`config.mk`:
```
export PLATFORM = asap7
export DESIGN_NAME = pe_pass_ctrl_flat
export DESIGN_NICKNAME = d
export VERILOG_FILES = /design/src/rtl/pe_pass_ctrl_if.sv /design/src/rtl/pe_pass_ctrl.sv /design/src/flat_wrapper.sv
export SDC_FILE = /design/constraint.sdc
export NUM_CORES = 1
export LEC_CHECK = 0
export ABC_AREA = 1
export BUFFER_PORTS_ARGS = -buffer_cell BUFx2_ASAP7_75t_R
export CAP_MARGIN = 20
export CORE_MARGIN = 0.75
export CORE_UTILIZATION = 44
export CORNER = BC
export DETAILED_ROUTE_END_ITERATION = 10
export GPL_TIMING_DRIVEN = 1
export PLACE_DENSITY = 0.83
export SYNTH_ARGS = -nofsm -noshare
export SYNTH_HDL_FRONTEND = slang
export SYNTH_SLANG_ARGS = --single-unit
```
`constraint.sdc`:
```
# times in ps, capacitances in fF
create_clock -name clk -period 290 [get_ports clk]
set_input_delay 29 -clock clk [delete_from_list [all_inputs] [get_ports clk]]
set_output_delay 29 -clock clk [all_outputs]
set_load 3 [all_outputs]
```
`src/rtl/pe_pass_ctrl_if.sv`:
```
// PE-side link of the pass controller: config strobe plus the four valid/ready streams.
// The controller drives through the master modport and the PE sits on the slave modport.
interface pe_pass_ctrl_if #(
    parameter int DATA_BITS   = 32,
    parameter int CONFIG_SIZE = 9
);
    logic                   PE_en;
    logic [CONFIG_SIZE-1:0] i_config;
    logic [DATA_BITS-1:0]   filter;
    logic                   filter_valid;
    logic                   filter_ready;
    logic [DATA_BITS-1:0]   ifmap;
    logic                   ifmap_valid;
    logic                   ifmap_ready;
    logic [DATA_BITS-1:0]   ipsum;
    logic                   ipsum_valid;
    logic                   ipsum_ready;
    logic [DATA_BITS-1:0]   opsum;
    logic                   opsum_valid;
    logic                   opsum_ready;

    modport master (
        output PE_en, i_config,
        output filter, filter_valid, ifmap, ifmap_valid, ipsum, ipsum_valid, opsum_ready,
        input  filter_ready, ifmap_ready, ipsum_ready, opsum, opsum_valid
    );

    modport slave (
        input  PE_en, i_config,
        input  filter, filter_valid, ifmap, ifmap_valid, ipsum, ipsum_valid, opsum_ready,
        output filter_ready, ifmap_ready, ipsum_ready, opsum, opsum_valid
    );
endinterface

```
`src/rtl/pe_pass_ctrl.sv`:
```
// Runs one full PE pass: config, filter rows, then F+1 rounds of ifmap/ipsum/opsum.
// Each phase's valid depends only on the state; data and addresses come straight from the counters and RF.
module pe_pass_ctrl #(
    parameter int DATA_BITS   = 32,
    parameter int CONFIG_SIZE = 9,
    parameter int AW          = 8
) (
    input  logic                 clk,
    input  logic                 rst,
    input  logic                 start,
    input  logic [1:0]           cfg_p,
    input  logic [4:0]           cfg_F,
    input  logic [1:0]           cfg_q,
    input  logic                 ipsum_en,
    output logic                 busy,
    output logic                 done,
    output logic [AW-1:0]        filt_addr,
    input  logic [DATA_BITS-1:0] filt_rdata,
    output logic [AW-1:0]        ifmap_addr,
    input  logic [DATA_BITS-1:0] ifmap_rdata,
    output logic [AW-1:0]        ipsum_addr,
    input  logic [DATA_BITS-1:0] ipsum_rdata,
    output logic [AW-1:0]        opsum_addr,
    output logic [DATA_BITS-1:0] opsum_wdata,
    output logic                 opsum_we,
    pe_pass_ctrl_if.master       pe
);

    typedef enum logic [2:0] {
        S_IDLE, S_CONFIG, S_FILTER, S_IFMAP, S_IPSUM, S_OPSUM, S_DONE
    } state_t;

    state_t     state_q, state_d;
    logic [1:0] p_q, p_d, q_q, q_d;
    logic [4:0] f_q, f_d;
    logic       ipsum_en_q, ipsum_en_d;
    logic [3:0] k_q, k_d;
    logic [5:0] ifm_q, ifm_d;
    logic [4:0] it_q, it_d;
    logic [1:0] w_q, w_d;
    logic [1:0] j_q, j_d;

    logic       filt_last;
    logic       ifm_last;
    logic [6:0] pass_addr;

    // The first iteration primes the 3-wide window; later ones slide it by one word.
    assign filt_last = (k_q == (4'd3 * {2'b00, p_q} + 4'd2));
    assign ifm_last  = (it_q == 5'd0) ? (w_q == 2'd2) : 1'b1;
    assign pass_addr = 7'(it_q) * (7'(p_q) + 7'd1) + 7'(j_q);

    always_ff @(posedge clk) begin
        if (!rst) begin
            state_q    <= S_IDLE;
            p_q        <= '0;
            f_q        <= '0;
            q_q        <= '0;
            ipsum_en_q <= 1'b0;
            k_q        <= '0;
            ifm_q      <= '0;
            it_q       <= '0;
            w_q        <= '0;
            j_q        <= '0;
        end else begin
            state_q    <= state_d;
            p_q        <= p_d;
            f_q        <= f_d;
            q_q        <= q_d;
            ipsum_en_q <= ipsum_en_d;
            k_q        <= k_d;
            ifm_q      <= ifm_d;
            it_q       <= it_d;
            w_q        <= w_d;
            j_q        <= j_d;
        end
    end

    always_comb begin
        state_d    = state_q;
        p_d        = p_q;
        f_d        = f_q;
        q_d        = q_q;
        ipsum_en_d = ipsum_en_q;
        k_d        = k_q;
        ifm_d      = ifm_q;
        it_d       = it_q;
        w_d        = w_q;
        j_d        = j_q;
        case (state_q)
            S_IDLE: begin
                if (start) begin
                    p_d        = cfg_p;
                    f_d        = cfg_F;
                    q_d        = cfg_q;
                    ipsum_en_d = ipsum_en;
                    k_d        = '0;
                    ifm_d      = '0;
                    it_d       = '0;
                    w_d        = '0;
                    j_d        = '0;
                    state_d    = S_CONFIG;
                end
            end
            S_CONFIG: state_d = S_FILTER;
            S_FILTER: begin
                if (pe.filter_ready) begin
                    if (filt_last) begin
                        k_d     = '0;
                        it_d    = '0;
                        w_d     = '0;
                        state_d = S_IFMAP;
                    end else begin
                        k_d = k_q + 4'd1;
                    end
                end
            end
            S_IFMAP: begin
                if (pe.ifmap_ready) begin
                    ifm_d = ifm_q + 6'd1;
                    if (ifm_last) begin
                        w_d     = '0;
                        j_d     = '0;
                        state_d = S_IPSUM;
                    end else begin
                        w_d = w_q + 2'd1;
                    end
                end
            end
            S_IPSUM: begin
                if (pe.ipsum_ready) begin
                    if (j_q == p_q) begin
                        j_d     = '0;
                        state_d = S_OPSUM;
                    end else begin
                        j_d = j_q + 2'd1;
                    end
                end
            end
            S_OPSUM: begin
                if (pe.opsum_valid) begin
                    if (j_q == p_q) begin
                        j_d = '0;
                        if (it_q == f_q) begin
                            state_d = S_DONE;
                        end else begin
                            it_d    = it_q + 5'd1;
                            state_d = S_IFMAP;
                        end
                    end else begin
                        j_d = j_q + 2'd1;
                    end
                end
            end
            S_DONE:  state_d = S_IDLE;
            default: state_d = S_IDLE;
        endcase
    end

    always_comb begin
        busy             = (state_q != S_IDLE);
        done             = (state_q == S_DONE);
        pe.PE_en         = (state_q == S_CONFIG);
        pe.i_config      = busy ? CONFIG_SIZE'({p_q, f_q, q_q}) : '0;
        pe.filter_valid  = (state_q == S_FILTER);
        pe.ifmap_valid   = (state_q == S_IFMAP);
        pe.ipsum_valid   = (state_q == S_IPSUM);
        pe.opsum_ready   = (state_q == S_OPSUM);
        filt_addr        = pe.filter_valid ? AW'(k_q) : '0;
        pe.filter        = pe.filter_valid ? filt_rdata : '0;
        ifmap_addr       = pe.ifmap_valid ? AW'(ifm_q) : '0;
        pe.ifmap         = pe.ifmap_valid ? ifmap_rdata : '0;
        ipsum_addr       = pe.ipsum_valid ? AW'(pass_addr) : '0;
        pe.ipsum         = (pe.ipsum_valid && ipsum_en_q) ? ipsum_rdata : '0;
        opsum_addr       = pe.opsum_ready ? AW'(pass_addr) : '0;
        opsum_wdata      = pe.opsum_ready ? pe.opsum : '0;
        opsum_we         = pe.opsum_ready && pe.opsum_valid;
    end

endmodule

```
`src/flat_wrapper.sv`:
```
// flat-port wrapper written by rule: the top's interface ports become plain ports
module pe_pass_ctrl_flat 
#(
    parameter int DATA_BITS   = 32,
    parameter int CONFIG_SIZE = 9,
    parameter int AW          = 8
)
  (clk, rst, start, cfg_p, cfg_F, cfg_q, ipsum_en, busy, done, filt_addr, filt_rdata, ifmap_addr, ifmap_rdata, ipsum_addr, ipsum_rdata, opsum_addr, opsum_wdata, opsum_we, pe_PE_en, pe_i_config, pe_filter, pe_filter_valid, pe_ifmap, pe_ifmap_valid, pe_ipsum, pe_ipsum_valid, pe_opsum_ready, pe_filter_ready, pe_ifmap_ready, pe_ipsum_ready, pe_opsum, pe_opsum_valid);
  pe_pass_ctrl_if #(.DATA_BITS(DATA_BITS), .CONFIG_SIZE(CONFIG_SIZE)) pe_i ();
  input  logic clk;
  input  logic rst;
  input  logic start;
  input  logic [1:0] cfg_p;
  input  logic [4:0] cfg_F;
  input  logic [1:0] cfg_q;
  input  logic ipsum_en;
  output logic busy;
  output logic done;
  output logic [AW-1:0] filt_addr;
  input  logic [DATA_BITS-1:0] filt_rdata;
  output logic [AW-1:0] ifmap_addr;
  input  logic [DATA_BITS-1:0] ifmap_rdata;
  output logic [AW-1:0] ipsum_addr;
  input  logic [DATA_BITS-1:0] ipsum_rdata;
  output logic [AW-1:0] opsum_addr;
  output logic [DATA_BITS-1:0] opsum_wdata;
  output logic opsum_we;
  output wire logic [$bits(pe_i.PE_en)-1:0] pe_PE_en;
  output wire logic [$bits(pe_i.i_config)-1:0] pe_i_config;
  output wire logic [$bits(pe_i.filter)-1:0] pe_filter;
  output wire logic [$bits(pe_i.filter_valid)-1:0] pe_filter_valid;
  output wire logic [$bits(pe_i.ifmap)-1:0] pe_ifmap;
  output wire logic [$bits(pe_i.ifmap_valid)-1:0] pe_ifmap_valid;
  output wire logic [$bits(pe_i.ipsum)-1:0] pe_ipsum;
  output wire logic [$bits(pe_i.ipsum_valid)-1:0] pe_ipsum_valid;
  output wire logic [$bits(pe_i.opsum_ready)-1:0] pe_opsum_ready;
  input wire logic [$bits(pe_i.filter_ready)-1:0] pe_filter_ready;
  input wire logic [$bits(pe_i.ifmap_ready)-1:0] pe_ifmap_ready;
  input wire logic [$bits(pe_i.ipsum_ready)-1:0] pe_ipsum_ready;
  input wire logic [$bits(pe_i.opsum)-1:0] pe_opsum;
  input wire logic [$bits(pe_i.opsum_valid)-1:0] pe_opsum_valid;
  assign pe_PE_en = pe_i.PE_en;
  assign pe_i_config = pe_i.i_config;
  assign pe_filter = pe_i.filter;
  assign pe_filter_valid = pe_i.filter_valid;
  assign pe_ifmap = pe_i.ifmap;
  assign pe_ifmap_valid = pe_i.ifmap_valid;
  assign pe_ipsum = pe_i.ipsum;
  assign pe_ipsum_valid = pe_i.ipsum_valid;
  assign pe_opsum_ready = pe_i.opsum_ready;
  assign pe_i.filter_ready = pe_filter_ready;
  assign pe_i.ifmap_ready = pe_ifmap_ready;
  assign pe_i.ipsum_ready = pe_ipsum_ready;
  assign pe_i.opsum = pe_opsum;
  assign pe_i.opsum_valid = pe_opsum_valid;
  pe_pass_ctrl #(.DATA_BITS(DATA_BITS), .CONFIG_SIZE(CONFIG_SIZE), .AW(AW)) u_core (.clk(clk), .rst(rst), .start(start), .cfg_p(cfg_p), .cfg_F(cfg_F), .cfg_q(cfg_q), .ipsum_en(ipsum_en), .busy(busy), .done(done), .filt_addr(filt_addr), .filt_rdata(filt_rdata), .ifmap_addr(ifmap_addr), .ifmap_rdata(ifmap_rdata), .ipsum_addr(ipsum_addr), .ipsum_rdata(ipsum_rdata), .opsum_addr(opsum_addr), .opsum_wdata(opsum_wdata), .opsum_we(opsum_we), .pe(pe_i));
endmodule
```
## After elaboration in Yosys (flattened, before gate mapping)

Index checks and enable logic that the tools add are counted.

| word-level totals | value |
|---|---|
| word-level logic and storage cells | 104 |
| register bits after elaboration | 32 |
| output and inout bits | 177 |
| input port bits | 145 |

| cells by class | value |
|---|---|
| reduce and logical (&&, ||, !) cells | 17 |
| multipliers | 2 |
| multiplexer cells | 47 |
| add/sub/neg operators | 8 |
| equal/unequal tests | 20 |

Operator list:

| kind | count |
|---|---|
| two-way mux 32 bit | 4 |
| two-way mux 3 bit | 10 |
| two-way mux 5 bit | 6 |
| two-way mux 2 bit | 10 |
| two-way mux 6 bit | 3 |
| one-hot mux 3 bit (6 select lines) | 1 |
| two-way mux 4 bit | 4 |
| inequality test 2 x 1 -> 1 bit (second input constant) | 8 |
| one-hot mux 5 bit (3 select lines) | 1 |
| two-way mux 7 bit | 2 |
| one-hot mux 6 bit (2 select lines) | 1 |
| equality test 3 bit (second input constant) | 3 |
| two-way mux 9 bit | 1 |
| AND reduction 9 bit | 1 |
| nonzero test 3 bit | 3 |
| one-hot mux 2 bit (4 select lines) | 1 |
| one-hot mux 4 bit (2 select lines) | 1 |
| adder 7 x 2 -> 7 bit | 1 |
| multiplier 5 x 7 -> 7 bit | 1 |
| AND reduction 7 bit | 1 |
| adder 6 x 1 -> 6 bit (second input constant) | 1 |
| equality test 3 x 2 -> 1 bit (second input constant) | 2 |
| one-hot mux 2 bit (3 select lines) | 1 |
| AND reduction 3 bit | 2 |
| other kinds (21) | 25 |

## Longest topological paths before layout

| logic depth | value |
|---|---|
| word-level depth | 6 |
| mapped depth | 12 |
| mapped depth without buffers | 11 |

## Worst setup path after synthesis

No wires, ideal clock.

| timing | value |
|---|---|
| path type | register to output |
| start | register u_core.p_q[0] |
| end | output ipsum_addr[5] |
| arrival | 236.1 ps |
| data required time | 261.0 ps |
| stages on the path, launching flop included | 12 |
| buffers on the path | 1 |
| setup slack | 24.9 ps |
| cells stage by stage | DFFHQNx1 -> BUFx6f -> XNOR2x1 -> OAI21x1 -> NOR2x1 -> OAI21x1 -> AOI21x1 -> NOR2x2 -> NAND2x1 -> OAI21x1 -> NAND2x1 -> AOI21x1 |

| between the ends | value |
|---|---|
| longest elaborated chain between the ends | 4 |

Ends and longest elaborated chain:

| element | RTL line | text |
|---|---|---|
| from (decl) | pe_pass_ctrl.sv:34 | `logic [1:0] p_q, p_d, q_q, q_d;` |
| from (signal assigned) | pe_pass_ctrl.sv:66 | `p_q <= p_d;` |
| adder 2 x 1 -> 3 bit | pe_pass_ctrl.sv:50 | `assign pass_addr = 7'(it_q) * (7'(p_q) + 7'd1) + 7'(j_q);` |
| multiplier 5 x 7 -> 7 bit | pe_pass_ctrl.sv:50 |  |
| adder 7 x 2 -> 7 bit | pe_pass_ctrl.sv:50 |  |
| two-way mux 7 bit | pe_pass_ctrl.sv:172 | `ipsum_addr = pe.ipsum_valid ? AW'(pass_addr) : '0;` |
| to (decl) | flat_wrapper.sv:23 | `output logic [AW-1:0] ipsum_addr;` |

No other way between the ends.

## Worst setup path in the final report

| timing | value |
|---|---|
| start | register u_core.p_q[0] |
| end | output ipsum_addr[6] |

Same word-level chain as after synthesis.

==> summary.md <==
| Metric | Value |
|---|---|
| Status | finished, violations left |
| Violated checks | negative setup slack |
| Worst R2R End | u_core.ifm_q[1]$_SDFFE_PN0P_ |
| Layout area overhead | 46.2% |
| Cell Chain, Critical Path | BUFx6f > XNOR2x1 > BUFx3 > OAI21x1 > NOR2x1 > OAI21x1 > AOI21x1 > NOR2x2 > NAND2x1 > OAI21x1 > NAND2x1 > AOI21x1 > BUFx3 |
| CTS Sinks | 32 |
| Area leader, netlist | AND3x1 |
| Layout Skew | 1.93 ps |
| Hold Path Stages | 2 |
| Max-slew violations | 0 |
| Sequential fraction of the synthesis area | 0.162 |
| Crit start category | flip-flop |
| Fill count | 764 |
| Max_cap viols | 0 |
| Vias in the first global route | 5,896 |
| Worst-margin pin slew | 107 ps |
| Synthesized flop and latch total | 32 |
| WHS Endpoint | u_core.p_q[0]$_SDFFE_PN0P_ |
| Total Nets Final | 1,035 |
| Largest net degree at the start of global routing | 66 |
| Leakage | 57.3 nW |
| Initial DRC count | 154 |
| Clk slew on worst S/H paths | 16 ps |
| Final hold viol count | 0 |
| Port bufs | 313 |
| DP HPWL | 1.74 mm |
| Share of cells above drive strength 1 | 0.486 |
| IO Pins | 322 |
| Routed Antenna Nets | 0 |
| Slew margin rel. | 0.664 |
| Routed via count | 6,395 |
| HP Class | in -> reg |
| Final setup margin | -31.6 ps |
| Total Routing Usage GR | 0.140 |
| # diodes | 0 |
| Avg Inst Size Synth | 0.0999 sq um |
| RR Startpoint | u_core.state_q[1]$_SDFFE_PN0P_ |
| Core Rows | 42 |
| Clock Tree Buf Depth | 2 |
| Fin crit share | 1.11 |
| Top FF cell, synth | DFFHQNx1 |
| Die ar. | 168 sq um |
| Mapped Area | 57.6 sq um |
| Placeable Area | 129 sq um |
| Die width | 12.9 microns |
| Post-Route WL | 2.03 mm |
| Final Util | 0.652 |
| Num CTS Buffers | 5 |
| Async set or reset register ratio after synthesis | 0 |
| Ranking of synthesized cells by area | AND3x1, DFFHQNx1, NOR2x1, AOI21x1, INVx1 |
| First-pass GRT wire length | 2.95 mm |
| Cells after Synth | 577 |
| Hold_buf cts | 0 |
| CP arrival | 293 ps |
| Reg2reg setup slack | 38 ps |
| Drt pass-1 iters | 4 |
| Fmax | 3110 MHz |
| CTS tree | built |
| HP Start | cfg_p[0] |
| Initial Util | 0.446 |
| Peak VDD IR | 5.97 mV |
| Syn. warnings | 1 |
| Crit-path max FO | 5 |
| CP max stage delay | 55 ps |
| Req. time, crit path | 261 ps |
| Count of cell types in the netlist | 39 |
| RSZ-0062 raised after global routing | yes |
| Vias per cell | 6.56 |
| Worst-Skew Late Latency | 41 ps |
| Most used cell, CP | OAI21x1 |
| Pwr Total | 1.49 mW |
| R2R depth | 9 |
| Crit. End Element | output pin |
| Clock root cell | BUFx4 |
| Setup Viol. Count Final | 12 |
| GRT overflow | 0 |
| H-tree levels | 2 |
| Crit path kind | reg -> out |
| Pwr dens | 17,700 nW/um^2 |
| Die height | 12.9 microns |
| Post-synth top area share | 0.190 |
| Average wire per standard cell | 2.08 microns |
| Final Critical Period | 322 ps |
| Final RePlAce weighted congestion | 0.713 |
| Slowest CP cell | DFFHQNx2 |
| DRC violations left | 0 |
[synthesized netlist by cell type (all sizes together), types with 2 or more instances]
master,instances
AND3,125
INV,93
NOR2,86
BUF,51
NAND2,44
AOI21,36
DFFHQN,32
OAI21,19
AO21,14
XOR2,13
OA211,12
XNOR2,11
AND2,10
OA21,9
OR4,4
AO22,3
AND4,2
AOI211,2
OR3,2
[worst max-delay path by stage]
| stage | start | end | slack, ps | cells after the start |
|---|---|---|---|---|
| 2_1_floorplan | u_core.p_q[0]$_SDFFE_PN0P_ | ipsum_addr[5] | 25 | 11 |
| 3_3_place_gp | u_core.p_q[0]$_SDFFE_PN0P_ | ipsum_addr[5] | 4 | 12 |
| 3_5_place_dp | u_core.p_q[0]$_SDFFE_PN0P_ | ipsum_addr[5] | -1 | 12 |
| 4_1_cts | u_core.p_q[0]$_SDFFE_PN0P_ | ipsum_addr[6] | -35 | 12 |
| 5_1_grt | u_core.p_q[0]$_SDFFE_PN0P_ | ipsum_addr[6] | -42 | 13 |
| 6_report | u_core.p_q[0]$_SDFFE_PN0P_ | ipsum_addr[6] | -32 | 13 |
[worst max-delay path: cells and delay by family, from the launching register on]
| family | cells | cell delay, ps |
|---|---|---|
| DFF | 1 | 55 |
| AOI/OAI and AO/OA | 5 | 72 |
| and+or+nand+nor | 4 | 49 |
| buffers and inverters | 3 | 53 |
| xor gates and xnor gates | 1 | 19 |
[cells in the final DEF (no fill, tap or decap), types with 2 or more instances in the layout]
cell type	netlist	routed
NOR2x2	5	5
BUFx6f	2	4
OA211x2	12	12
NAND2x2	3	4
AO22x1	3	3
AOI211x1	2	2
OA21x2	9	9
TIELOx1	1	8
INVx2	5	6
AND4x1	2	2
BUFx3	5	43
BUFx4	1	6
XOR2x2	12	12
AND2x2	10	10
AOI21x1	36	36
AO21x1	14	14
NOR2x1	81	81
XNOR2x2	10	10
INVx1	86	85
NAND2x1	41	40
DFFHQNx2	0	3
OR4x1	4	4
INVx3	1	2
OR3x1	2	2
AND3x1	125	125
OAI21x1	19	19
BUFx2	42	301
DFFHQNx1	32	29
[logic make-up (layout without fill, tap and decap cells)]
family / Yosys count / in the layout / share of synthesized area
AOI/OAI and AO/OA: 97 / 97 / 0.190
DFF: 32 / 32 / 0.162
and+or+nand+nor: 278 / 278 / 0.435
other: 1 / 8 / 0.000759
xor gates and xnor gates: 24 / 24 / 0.0673
buffers and inverters: 144 / 451 / 0.143
adders and majority gates: 1 / 1 / 0.00228
[timing repair]
action                                  CTS  global route
gates resized for setup                  16             4
pin swaps                                11            13
setup buffers                             8            11
endpoints found under the setup margin   11            35
[power breakdown]
part           switching [mW]  internal, mW  total, mW
logic                   0.612         0.421       1.03
registers              0.0455         0.234      0.279
clock network          0.0643         0.112      0.176
total                   0.722         0.766       1.49
[state kept, by name, summed over array words and instances, names as in the netlist]
signal / count
u_core.k_q: 4
u_core.it_q: 5
u_core.q_q: 2
u_core.state_q: 3
u_core.j_q: 2
u_core.ifm_q: 6
u_core.w_q: 2
u_core.ipsum_en_q: 1
u_core.p_q: 2
u_core.f_q: 5
[metrics by stage]
step	hold slack [ps]	TNS, ps	worst slack (ps)	cell area (sq um)	instances
6_report	4.33	-264	-31.6	84.3	975
5_1_grt	2.73	-373	-41.8	84.3	975
4_1_cts	4.17	-253	-35.2	83.3	965
3_5_place_dp	44.1	-1.32	-1.05	80.9	949
3_3_place_gp	44.4	0	3.68	80.9	949
2_1_floorplan	34.6	0	24.9	58.0	584
[cell type report]
type / instances / area [sq um] / area share
clock inverters: 1 / 0.0729 / 0.000865
tie cells: 8 / 0.350 / 0.00415
repair buffers: 350 / 26.5 / 0.315
multi-input cells: 400 / 40.1 / 0.476
well taps: 84 / 2.45 / 0.0291
clock buffers: 7 / 1.18 / 0.0140
flip-flops and latches: 32 / 9.37 / 0.111
inverters: 93 / 4.23 / 0.0502
[metal layers]
metal,vias to the layer above,track usage,wire (microns)
M1,2467,-,-
M2,3092,0.303,656
M3,624,0.251,849
M4,212,0.0693,340
M5,0,0.0686,185
M6,0,0,0
M7,-,0,0
Power figures use the tool's default switching activity.
